File: src/rtl/hazard_forward_unit.sv
// Hazard and forwarding control for one in-order core.
// Detects decode-stage RAW stalls, selects execute-stage forwarding paths,
// sequences multi-cycle branch flushes, freezes on data-memory wait, and
// keeps saturating stall/flush counters.
module hazard_forward_unit #(
    parameter int REG_W     = 5,
    parameter int NUM_SRC   = 2,
    parameter int FWD_EN    = 1,
    parameter int FLUSH_CYC = 1,
    parameter int CNT_W     = 16
) (
    input  logic                       CLK,
    input  logic                       nRST,
    input  logic [NUM_SRC*REG_W-1:0]   rsel_dec,
    input  logic [NUM_SRC-1:0]         rvld_dec,
    input  logic [NUM_SRC*REG_W-1:0]   rsel_ex,
    input  logic [REG_W-1:0]           wsel_ex,
    input  logic                       wen_ex,
    input  logic                       memread_ex,
    input  logic [REG_W-1:0]           wsel_mem,
    input  logic                       wen_mem,
    input  logic                       memread_mem,
    input  logic [REG_W-1:0]           wsel_wb,
    input  logic                       wen_wb,
    input  logic                       dmemreq,
    input  logic                       dhit,
    input  logic                       branch_taken,
    input  logic                       clr_cnt,
    output logic                       stall_fd,
    output logic                       stall_de,
    output logic                       bubble_ex,
    output logic                       freeze,
    output logic                       flush_fd,
    output logic                       flush_de,
    output logic [2*NUM_SRC-1:0]       fwd_sel,
    output logic [CNT_W-1:0]           stall_cnt,
    output logic [CNT_W-1:0]           flush_cnt
);

    typedef enum logic {
        IDLE  = 1'b0,
        FLUSH = 1'b1
    } state_t;

    localparam logic [2:0]       FLUSH_LOAD = 3'(FLUSH_CYC - 1);
    localparam logic [CNT_W-1:0] CNT_ONE    = {{(CNT_W-1){1'b0}}, 1'b1};
    localparam logic [CNT_W-1:0] CNT_MAX    = {CNT_W{1'b1}};
    localparam logic [REG_W-1:0] REG_ZERO   = {REG_W{1'b0}};

    state_t           state_q;
    logic [2:0]       fcnt_q;
    logic [CNT_W-1:0] stall_cnt_q, stall_cnt_d;
    logic [CNT_W-1:0] flush_cnt_q, flush_cnt_d;

    logic luh;
    logic accept;
    logic flush_active;
    logic hold_luh;

    // Decode-stage RAW detection; without forwarding every EX/MEM writer match stalls.
    always_comb begin
        luh = 1'b0;
        for (int i = 0; i < NUM_SRC; i++) begin
            if (rvld_dec[i] && (rsel_dec[i*REG_W +: REG_W] != REG_ZERO)) begin
                if (wen_ex && (wsel_ex == rsel_dec[i*REG_W +: REG_W]) &&
                    (memread_ex || (FWD_EN == 0))) begin
                    luh = 1'b1;
                end
                if ((FWD_EN == 0) && wen_mem && (wsel_mem == rsel_dec[i*REG_W +: REG_W])) begin
                    luh = 1'b1;
                end
            end
        end
    end

    // Per-source forwarding select: MEM (non-load) outranks WB, register 0 never forwards.
    always_comb begin
        fwd_sel = '0;
        if (FWD_EN != 0) begin
            for (int i = 0; i < NUM_SRC; i++) begin
                if ((rsel_ex[i*REG_W +: REG_W] != REG_ZERO) && wen_mem && !memread_mem &&
                    (wsel_mem == rsel_ex[i*REG_W +: REG_W])) begin
                    fwd_sel[2*i +: 2] = 2'b01;
                end else if ((rsel_ex[i*REG_W +: REG_W] != REG_ZERO) && wen_wb &&
                             (wsel_wb == rsel_ex[i*REG_W +: REG_W])) begin
                    fwd_sel[2*i +: 2] = 2'b10;
                end
            end
        end
    end

    // Control outputs with priority freeze > flush > load-use stall.
    always_comb begin
        freeze       = dmemreq & ~dhit;
        accept       = ~freeze & (state_q == IDLE) & branch_taken;
        flush_active = ~freeze & ((state_q == FLUSH) | accept);
        hold_luh     = ~freeze & ~flush_active & (state_q == IDLE) & luh;
        stall_fd     = freeze | hold_luh;
        stall_de     = freeze | hold_luh;
        bubble_ex    = hold_luh;
        flush_fd     = flush_active;
        flush_de     = flush_active;
    end

    // Flush sequencer: holds while frozen, ignores branches while already flushing.
    always_ff @(posedge CLK) begin
        if (!nRST) begin
            state_q <= IDLE;
            fcnt_q  <= 3'd0;
        end else if (!freeze) begin
            case (state_q)
                IDLE: begin
                    if (branch_taken && (FLUSH_CYC > 1)) begin
                        state_q <= FLUSH;
                        fcnt_q  <= FLUSH_LOAD;
                    end
                end
                FLUSH: begin
                    if (fcnt_q <= 3'd1) begin
                        state_q <= IDLE;
                        fcnt_q  <= 3'd0;
                    end else begin
                        fcnt_q  <= fcnt_q - 3'd1;
                    end
                end
                default: begin
                    state_q <= IDLE;
                    fcnt_q  <= 3'd0;
                end
            endcase
        end
    end

    // Saturating counter next-state; clear wins over increment.
    always_comb begin
        stall_cnt_d = stall_cnt_q;
        flush_cnt_d = flush_cnt_q;
        if (clr_cnt) begin
            stall_cnt_d = '0;
            flush_cnt_d = '0;
        end else begin
            if (stall_fd && (stall_cnt_q != CNT_MAX)) stall_cnt_d = stall_cnt_q + CNT_ONE;
            if (accept && (flush_cnt_q != CNT_MAX))   flush_cnt_d = flush_cnt_q + CNT_ONE;
        end
    end

    // Counter registers.
    always_ff @(posedge CLK) begin
        if (!nRST) begin
            stall_cnt_q <= '0;
            flush_cnt_q <= '0;
        end else begin
            stall_cnt_q <= stall_cnt_d;
            flush_cnt_q <= flush_cnt_d;
        end
    end

    assign stall_cnt = stall_cnt_q;
    assign flush_cnt = flush_cnt_q;

endmodule

File: config.mk
export PLATFORM = asap7
export DESIGN_NAME = hazard_forward_unit
export DESIGN_NICKNAME = d
export VERILOG_FILES = /design/src/rtl/hazard_forward_unit.sv
export SDC_FILE = /design/constraint.sdc
export NUM_CORES = 1
export LEC_CHECK = 0
export BUFFER_PORTS_ARGS = -buffer_cell BUFx4_ASAP7_75t_R
export CAP_MARGIN = 0
export CORE_MARGIN = 1
export CORE_UTILIZATION = 55
export CORNER = BC
export DETAILED_ROUTE_END_ITERATION = 8
export GPL_TIMING_DRIVEN = 1
export PLACE_DENSITY = 0.83
export SLEW_MARGIN = 20
export SYNTH_ARGS = -nofsm -noshare
export SYNTH_HDL_FRONTEND = slang
export SYNTH_SLANG_ARGS = --single-unit
export TNS_END_PERCENT = 10
File: constraint.sdc
# times in ps, capacitances in fF
create_clock -name CLK -period 670 [get_ports CLK]
set_clock_uncertainty 20 [all_clocks]
set_input_delay 100.5 -clock CLK [delete_from_list [all_inputs] [get_ports CLK]]
set_output_delay 100.5 -clock CLK [all_outputs]
set_load 0.5 [all_outputs]
==> results of run 1 <==
==> worst max-delay path by stage <==
stage / endpoint / depth (start not counted) / slack, ps
floorplan: stall_fd / 9 / 297
global route: stall_de / 8 / 258
CTS: stall_de / 8 / 264
global placement: stall_de / 8 / 266
finish: stall_de / 8 / 264
detailed placement: stall_de / 8 / 264
==> power by group through the flow <==
stage	registers, µW	clock network (µW)	logic [µW]
after floorplan	84.2	0	18.4
after global placement	84.3	0	33.0
after detailed placement	84.3	0	33.1
after CTS	81.0	61.3	33.2
after global routing	81.0	63.3	34.3
final	81.0	60.9	33.0
==> placed cells by master (no fill, tap or decap), types with 2 or more instances in the layout <==
cell type  count
AOI21x1        6
INVx1         52
AND2x2         8
BUFx4         89
OR5x1          7
BUFx2          5
OAI21x1        9
OR4x1         12
OR3x1         15
AND5x1         6
AND4x1         5
XNOR2x2       30
AO21x1        11
AND3x2         6
AND3x1        16
NAND2x1       11
DFFHQNx1      36
NOR2x1         7
OA21x2         3
OA211x2        9
OR2x2          6
BUFx12         2
==> through the flow <==
| stage | utilization | total power (µW) | setup WS (ps) | area, µm² |
|---|---|---|---|---|
| floorplan | - | 103 | 297 | 33.2 |
| CTS | 0.758 | 175 | 264 | 44.3 |
| global placement | 0.742 | 117 | 266 | 43.3 |
| global route | 0.758 | 179 | 258 | 44.3 |
| finish | 0.758 | 175 | 264 | 44.3 |
| detailed placement | 0.742 | 117 | 264 | 43.3 |
==> state kept, by name (all words and copies together) (netlist names) <==
| register | count |
|---|---|
| flush_cnt | 16 |
| fcnt_q | 3 |
| stall_cnt | 16 |
| state_q | 1 |
==> worst max-delay path, stage by stage <==
cell	delay [ps]
BUFx4	16
XNOR2x2	24
OA211x2	26
AND4x1	13
AO32x1	27
NOR2x1	39
INVx1	15
BUFx4	22
==> kinds of logic after synthesis <==
| group | Yosys count | synth area share |
|---|---|---|
| buf+inv | 60 | 0.0887 |
| simple gates | 103 | 0.298 |
| compound gates | 43 | 0.147 |
| xor+xnor | 31 | 0.150 |
| flops | 36 | 0.316 |
==> routing by layer <==
metal | vias up | global-route usage | share of wire | routed length, µm
M1 | 1107 | - | - | -
M2 | 1311 | 0.166 | 0.35 | 231
M3 | 144 | 0.178 | 0.49 | 330
M4 | 65 | 0.0318 | 0.070 | 47
M5 | 0 | 0.0520 | 0.090 | 60
M6 | 0 | 0 | 0 | 0
M7 | - | 0 | 0 | 0
==> area by class of cell <==
type | instances | share of cell area
multi-input combinational | 177 | 0.447
sequential | 36 | 0.237
timing repair buffer | 89 | 0.205
inverter | 53 | 0.0527
tap | 56 | 0.0369
clock buffer | 7 | 0.0188
clock inverter | 1 | 0.00231
==> out/metrics.cfg, run 1 <==
[synth]
synthArstFlopShare=0
synth_area_um2=33.2
ys_types=33
syn_inst=273
yosysTopAreaCell=DFFHQNx1
ys_ff_latch=36
synthTopCellsByCount=52 x INVx1, 36 x DFFHQNx1, 30 x XNOR2x2
yosys.cell_count.top_type=INVx1
ys_warn_count=1
synth.top_cells.by_area=DFFHQNx1 32%, XNOR2x2 14%, INVx1 6.8%, AND3x1 4.2%, OR3x1 4.0%
ys_seq_area_frac=0.316
synthFlopType=DFFHQNx1
synth_top_area_frac=0.316
syn_avg_cell_area_um2=0.122
synth_fp_nets=321

[pwr]
combPwrFrac=0.189
p_sw_frac=0.236
power_density_nw_per_um2=3950
switchingPower_uw=41.4
pwr-share-clk=0.348
p_int_uw=134
cellLeakagePower_uw=0.0302
vdd_ir_drop_max_v=0.00105
pwr-share-seq=0.463

[finish]
final_cells=419
fillers=313
multiInputGateArea_um2=19.8
num_antenna_cells=0
areaGrowthSynthToFinish_pct=33.2
drive_gt1_frac=0.455
nets=410
ff_latch_area_um2=10.5

[sta]
finalMaxSlewViolations=0
post-route-period-util=0.605
setup_viol=0
timing.hold.ws_ps=18.6
final_hold_viol_count=0
fin_tns_setup_ps=0
grt_setup_unrepaired=no
fmax_ghz=2.47
worstMarginPinSlew_ps=77.6
relSlewSlack=0.758
period_needed_ps=406

[die]
die_w_um=9.77
initial_core_util=0.569
fp.coreArea_um2=58.4
die-area_um2=95.5
die_h_um=9.77
ioPinCount=90
num_rows=28

[min_path]
worstHoldPathType=register to register
whs_endpoint=flush_cnt[15]$_SDFFE_PP0P_
hold_path_depth=1
min_from=flush_cnt[15]$_SDFFE_PP0P_

[setup_path]
start_kind=primary input
critPathRequiredTime_ps=550
arrival_ps=285
endpoint_kind=output port
timing.rr.start=stall_cnt[0]$_SDFFE_PP0P_
cp_max_fo=13
r2r_cells=6
r2r_end=stall_cnt[1]$_SDFFE_PP0P_
ff2ff_setup_slack_ps=399
critPathLaunch=wsel_ex[3]
crit_type=primary input to output port

[placement]
hpwl_um=572
port_buffers=89
dp.cells=411
gp_congestion=0.525

[grt]
grt_usage=0.0873
grt_max_degree=29
grt_overflow_total=0
first_global_vias=2625
grt_pass1_wl_um=1100

[drt]
drt-initial-drc-count=50
drtAntennaViolNets=0
vias=2627
wl_per_cell_um=1.60
viasPerCell=6.27
drt_pass1_iterations=3
wirelength_um=669
drc_errors=0

[clock_tree]
cts.clk_slew.worst_paths_ps=25
hold_buffers=0
cts.sinks=36
cts_inserted_buffers=5
cts-resized-gates=0
clock_tree.root_cell=BUFx2
htree_levels=2
clock_latency_ps=39
ctsLongestPathBuffers=2
cts_tree=done
cts_setup_buffers=0

[job]
cap_viol_max_count=0

[status]
status=finished clean

Power figures use the tool's default switching activity.
==> run 2, diff against run 1 <==
CORE_UTILIZATION = 52   (was 55)
PLACE_DENSITY = 0.79   (was 0.83)
clock period = 430 ps   (was 670 ps; I/O delays follow)
==> out/metrics.cfg, run 2 (synthesis results as in run 1) <==
[pwr]
switchingPower_uw=64.9  ; was 41.4 µW
power_density_nw_per_um2=6460  ; was 3950 nW/µm²
vdd_ir_drop_max_v=0.00183  ; was 0.00105 V
pwr-share-clk=0.382  ; was 0.348
p_int_uw=223  ; was 134 µW
cellLeakagePower_uw=0.0304  ; was 0.0302 µW
finalPower_uw=287  ; was 175 µW
pwr-share-seq=0.439  ; was 0.463
combPwrFrac=0.179  ; was 0.189
p_sw_frac=0.226  ; was 0.236

[drt]
m4WireLength_um=50  ; was 47 µm
drt-m2-wl_um=243  ; was 231 µm
drt_pass1_iterations=4  ; was 3
vias=2653  ; was 2627
wl_per_cell_um=1.62  ; was 1.60 µm
drc_errors=0  ; unchanged
wl_m3_um=335  ; was 330 µm
wirelength_um=683  ; was 669 µm
viasPerCell=6.30  ; was 6.27
drtAntennaViolNets=0  ; unchanged
drt-initial-drc-count=45  ; was 50

[finish]
nets=410  ; unchanged
final_common_cell=BUFx4  ; unchanged
final_cell_mix=89 x BUFx4, 52 x INVx1, 36 x DFFHQNx1, 30 x XNOR2x2, 16 x AND3x1  ; unchanged
fin_util=0.716  ; was 0.758
areaGrowthSynthToFinish_pct=33.9  ; was 33.2%
drive_gt1_frac=0.455  ; unchanged
num_antenna_cells=0  ; unchanged
final_cells=421  ; was 419

[placement]
gp_congestion=0.514  ; was 0.525
hpwl_um=579  ; was 572 µm
dp.cells=413  ; was 411
port_buffers=89  ; unchanged

[setup_path]
crit_buf_inv=3  ; unchanged
start_kind=primary input  ; unchanged
critical_path.max_stage_delay_ps=40  ; was 39 ps
cp_cell_sequence=BUFx4 > XNOR2x2 > OA211x2 > AND4x1 > AO32x1 > NOR2x1 > INVx1 > BUFx4  ; unchanged
critPathRequiredTime_ps=346  ; was 550 ps
cp_num_cells=8  ; unchanged
path_delay_family=buffers and inverters  ; unchanged
endpoint_kind=output port  ; unchanged
crit_type=primary input to output port  ; unchanged
cp_max_fo=13  ; unchanged
path_common_cell=BUFx4  ; unchanged
r2r_cells=6  ; unchanged
crit_slowest_cell=NOR2x1  ; unchanged
arrival_ps=253  ; was 285 ps

[clock_tree]
cts_tree=done  ; unchanged
clock_tree.root_cell=BUFx2  ; unchanged
clock_latency_ps=39  ; about the same
hold_buffers=0  ; unchanged
htree_levels=2  ; unchanged
cts_inserted_buffers=5  ; unchanged
cts.sinks=36  ; unchanged
cts-resized-gates=0  ; unchanged
cts_setup_buffers=0  ; unchanged
cts.clk_slew.worst_paths_ps=25  ; about the same
ctsLongestPathBuffers=2  ; unchanged

[min_path]
hold_path_depth=1  ; unchanged
worstHoldPathType=register to register  ; unchanged

[die]
die-area_um2=99.8  ; was 95.5 µm²
num_rows=29  ; was 28
die_h_um=9.99  ; was 9.77 µm
ioPinCount=90  ; unchanged
die_w_um=9.99  ; was 9.77 µm
initial_core_util=0.534  ; was 0.569
fp.coreArea_um2=62.2  ; was 58.4 µm²

[grt]
grt_overflow_total=0  ; unchanged
grt_pass1_wl_um=1110  ; was 1100 µm
grt_usage=0.0855  ; was 0.0873
grt_max_degree=29  ; unchanged
first_global_vias=2627  ; was 2625

[sta]
grt_setup_unrepaired=no  ; unchanged
period_needed_ps=337
final_hold_viol_count=0  ; unchanged
worstMarginPinSlew_ps=80.2  ; was 77.6 ps
timing.hold.ws_ps=19.1  ; was 18.6 ps
setup_viol=0  ; unchanged
finalMaxSlewViolations=0  ; unchanged
fin_tns_setup_ps=0  ; unchanged
fmax_ghz=2.96
relSlewSlack=0.749  ; was 0.758
post-route-period-util=0.785

[status]
status=finished clean  ; unchanged

[job]
cap_viol_max_count=0  ; unchanged

[run 2: cell types whose count changed in the layout (fill, tap and decap cells not counted)]
cell / before / now
BUFx12: 2 / 1
BUFx24: 0 / 1
INVx3: 0 / 1
INVx5: 1 / 0
[run 2: layer usage]
layer / up-vias / track usage / share of wire
M7: - / 0 / 0
M6: 0 / 0 / 0
M5: 0 / 0.0437 / 0.078
M4: 59 / 0.0341 / 0.073
M3: 130 / 0.176 / 0.49
M2: 1357 / 0.163 / 0.36
M1: 1107 / - / -
[run 2: layout make-up]
class                           count  area (µm²)
Clock buffer                        7        1.04
Tap cell                           58        1.69
Fill cell                         352        17.7
Clock inverter                      1      0.0729
Sequential cell                    36        10.5
Multi-Input combinational cell    177        19.8
Inverter                           53        2.33
Timing Repair Buffer               89        9.08
[run 2: path summary, 6_finish.rpt]
| check | start | to | slack [ps] |
|---|---|---|---|
| setup / recovery | wsel_ex[3] | stall_de | 93 |
| setup reg to reg | stall_cnt[0]$_SDFFE_PP0P_ | stall_cnt[10]$_SDFFE_PP0P_ | 161 |
| hold / removal | flush_cnt[15]$_SDFFE_PP0P_ | flush_cnt[15]$_SDFFE_PP0P_ | 19 |
| hold reg to reg | flush_cnt[15]$_SDFFE_PP0P_ | flush_cnt[15]$_SDFFE_PP0P_ | 19 |
[run 2: stage by stage]
stage / setup slack, ps / instance area, µm²
after floorplan: 129 / 33.2
after global placement: 97.2 / 43.4
after detailed placement: 93.5 / 43.4
after CTS: 93.6 / 44.5
after global routing: 85.5 / 44.5
final: 92.6 / 44.5
[run 2: power by group through the flow]
| stage | logic (µW) | registers (µW) | clock network, µW |
|---|---|---|---|
| global route | 53.5 | 126 | 113 |
| finish | 51.6 | 126 | 110 |
| detailed placement | 51.8 | 131 | 0 |
| floorplan | 28.7 | 131 | 0 |
| global placement | 51.3 | 131 | 0 |
| CTS | 51.8 | 126 | 110 |
==> run 3, diff against run 2 <==
CORE_UTILIZATION = 47   (was 52)
PLACE_DENSITY = 0.76   (was 0.79)
clock period = 290 ps   (was 430 ps; I/O delays follow)
==> out/metrics.cfg, run 3 (synthesis results as in run 1) <==
[status]
status=finished clean  ; unchanged

[setup_path]
start_kind=register  ; was primary input
arrival_ps=279  ; was 253 ps
crit_type=register to register  ; was primary input to output port
critPathRequiredTime_ps=301  ; was 346 ps
endpoint_kind=register  ; was output port
cp_max_fo=16  ; was 13
critPathLaunch=stall_cnt[3]$_SDFFE_PP0P_  ; was wsel_ex[3]
timing.rr.start=stall_cnt[3]$_SDFFE_PP0P_  ; was stall_cnt[0]$_SDFFE_PP0P_
r2r_cells=6  ; unchanged

[clock_tree]
clock_latency_ps=40  ; was 39 ps
ctsLongestPathBuffers=2  ; unchanged
cts.sinks=36  ; unchanged
cts_tree=done  ; unchanged
cts-resized-gates=0  ; unchanged
clock_tree.root_cell=BUFx2  ; unchanged
hold_buffers=0  ; unchanged
cts_inserted_buffers=5  ; unchanged
htree_levels=2  ; unchanged
cts_setup_buffers=0  ; unchanged
cts.clk_slew.worst_paths_ps=29  ; was 25 ps

[sta]
fin_ws_ps=22.3  ; was 92.6 ps
finalMaxSlewViolations=0  ; unchanged
final_hold_viol_count=0  ; unchanged
relSlewSlack=0.745  ; was 0.749
post-route-period-util=0.923
period_needed_ps=268
worstMarginPinSlew_ps=81.5  ; was 80.2 ps
fin_tns_setup_ps=0  ; unchanged
setup_viol=0  ; unchanged
grt_setup_unrepaired=no  ; unchanged
fmax_ghz=3.74

[drt]
wl_m3_um=308  ; was 335 µm
viasPerCell=6.26  ; was 6.30
vias=2662  ; was 2653
drt-initial-drc-count=31  ; was 45
top_layer=M5  ; unchanged
drt_pass1_iterations=4  ; unchanged
drt-m2-wl_um=244  ; was 243 µm
wl_per_cell_um=1.59  ; was 1.62 µm
wirelength_um=677  ; was 683 µm
drc_errors=0  ; unchanged
drtAntennaViolNets=0  ; unchanged
m4WireLength_um=63  ; was 50 µm

[finish]
drive_gt1_frac=0.458  ; was 0.455
areaGrowthSynthToFinish_pct=34.1  ; was 33.9%
fillers=383  ; was 352
nets=412  ; was 410
final_common_cell=BUFx4  ; unchanged
final_cell_mix=89 x BUFx4, 52 x INVx1, 36 x DFFHQNx1, 30 x XNOR2x2, 16 x AND3x1  ; unchanged
num_antenna_cells=0  ; unchanged

[pwr]
switchingPower_uw=97.6  ; was 64.9 µW
pwr-share-seq=0.459  ; was 0.439
combPwrFrac=0.190  ; was 0.179
p_sw_frac=0.240  ; was 0.226
vdd_ir_drop_max_v=0.00290  ; was 0.00183 V
cellLeakagePower_uw=0.0304  ; about the same
pwr-share-clk=0.351  ; was 0.382
power_density_nw_per_um2=9130  ; was 6460 nW/µm²
p_int_uw=309  ; was 223 µW

[min_path]
hold_path_depth=2  ; was 1
worstHoldPathType=primary input to register  ; was register to register
min_from=nRST  ; was flush_cnt[15]$_SDFFE_PP0P_

[die]
die_h_um=10.4  ; was 9.99 µm
ioPinCount=90  ; unchanged
die-area_um2=108  ; was 99.8 µm²
initial_core_util=0.490  ; was 0.534
num_rows=30  ; was 29
die_w_um=10.4  ; was 9.99 µm
fp.coreArea_um2=67.8  ; was 62.2 µm²

[placement]
dp_slack_ps=16.2  ; was 93.5 ps
port_buffers=89  ; unchanged
hpwl_um=575  ; was 579 µm
gp_congestion=0.521  ; was 0.514

[grt]
grt_pass1_wl_um=1110  ; about the same
first_global_vias=2690  ; was 2627
grt_usage=0.0776  ; was 0.0855
grt_overflow_total=0  ; unchanged
grt_max_degree=29  ; unchanged

[job]
cap_viol_max_count=0  ; unchanged

[run 3: cell count changes in the layout (fill, tap and decap cells not counted)]
cell	delta
BUFx12	+1
BUFx24	-1
BUFx3	+2
INVx3	-1
INVx5	+1
[run 3: power groups by stage]
stage / combinational [µW] / sequential (µW) / clock, µW
after floorplan: 42.6 / 195 / 0
after global placement: 76.9 / 195 / 0
after detailed placement: 77.5 / 195 / 0
after CTS: 77.5 / 187 / 144
after global routing: 79.9 / 187 / 151
final: 77.2 / 187 / 143
[run 3: worst paths after layout]
path,slack [ps],end
min reg2reg,19,stall_cnt[15]$_SDFFE_PP0P_
max,22,stall_cnt[5]$_SDFFE_PP0P_
min,3,fcnt_q[2]$_SDFFE_PN0P_
max reg2reg,22,stall_cnt[5]$_SDFFE_PP0P_
[run 3: metal layers]
layer | up-vias | GRT usage
M1 | 1110 | -
M2 | 1357 | 0.149
M3 | 136 | 0.146
M4 | 59 | 0.0432
M5 | 0 | 0.0457
M6 | 0 | 0
M7 | - | 0
[run 3: final cells by class]
type	instances	area (µm²)	share of cell area
Clock inverter	1	0.102	0.00229
Sequential cell	36	10.5	0.236
Clock buffer	7	0.831	0.0187
Multi-Input combinational cell	177	19.8	0.444
Timing Repair Buffer	91	9.26	0.208
Tap cell	60	1.75	0.0393
Inverter	53	2.33	0.0524
[run 3: critical path, stage by stage, from the launching register on]
cell and delay [ps]:
DFFHQNx1 48, OR5x1 38, OR3x2 31, OR4x2 39, OA22x2 42, NAND2x1 15, AND3x2 22
[run 3: through the flow]
stage | utilization | hold WS, ps | instance area, µm² | total power [µW] | std cells
after detailed placement | 0.643 | 18.4 | 43.6 | 272 | 417
after CTS | 0.657 | 1.50 | 44.5 | 409 | 425
after global placement | 0.643 | 18.2 | 43.6 | 271 | 417
after global routing | 0.657 | 0.819 | 44.5 | 418 | 425
after floorplan | - | 16.9 | 33.2 | 237 | 273
final | 0.657 | 2.82 | 44.5 | 407 | 425
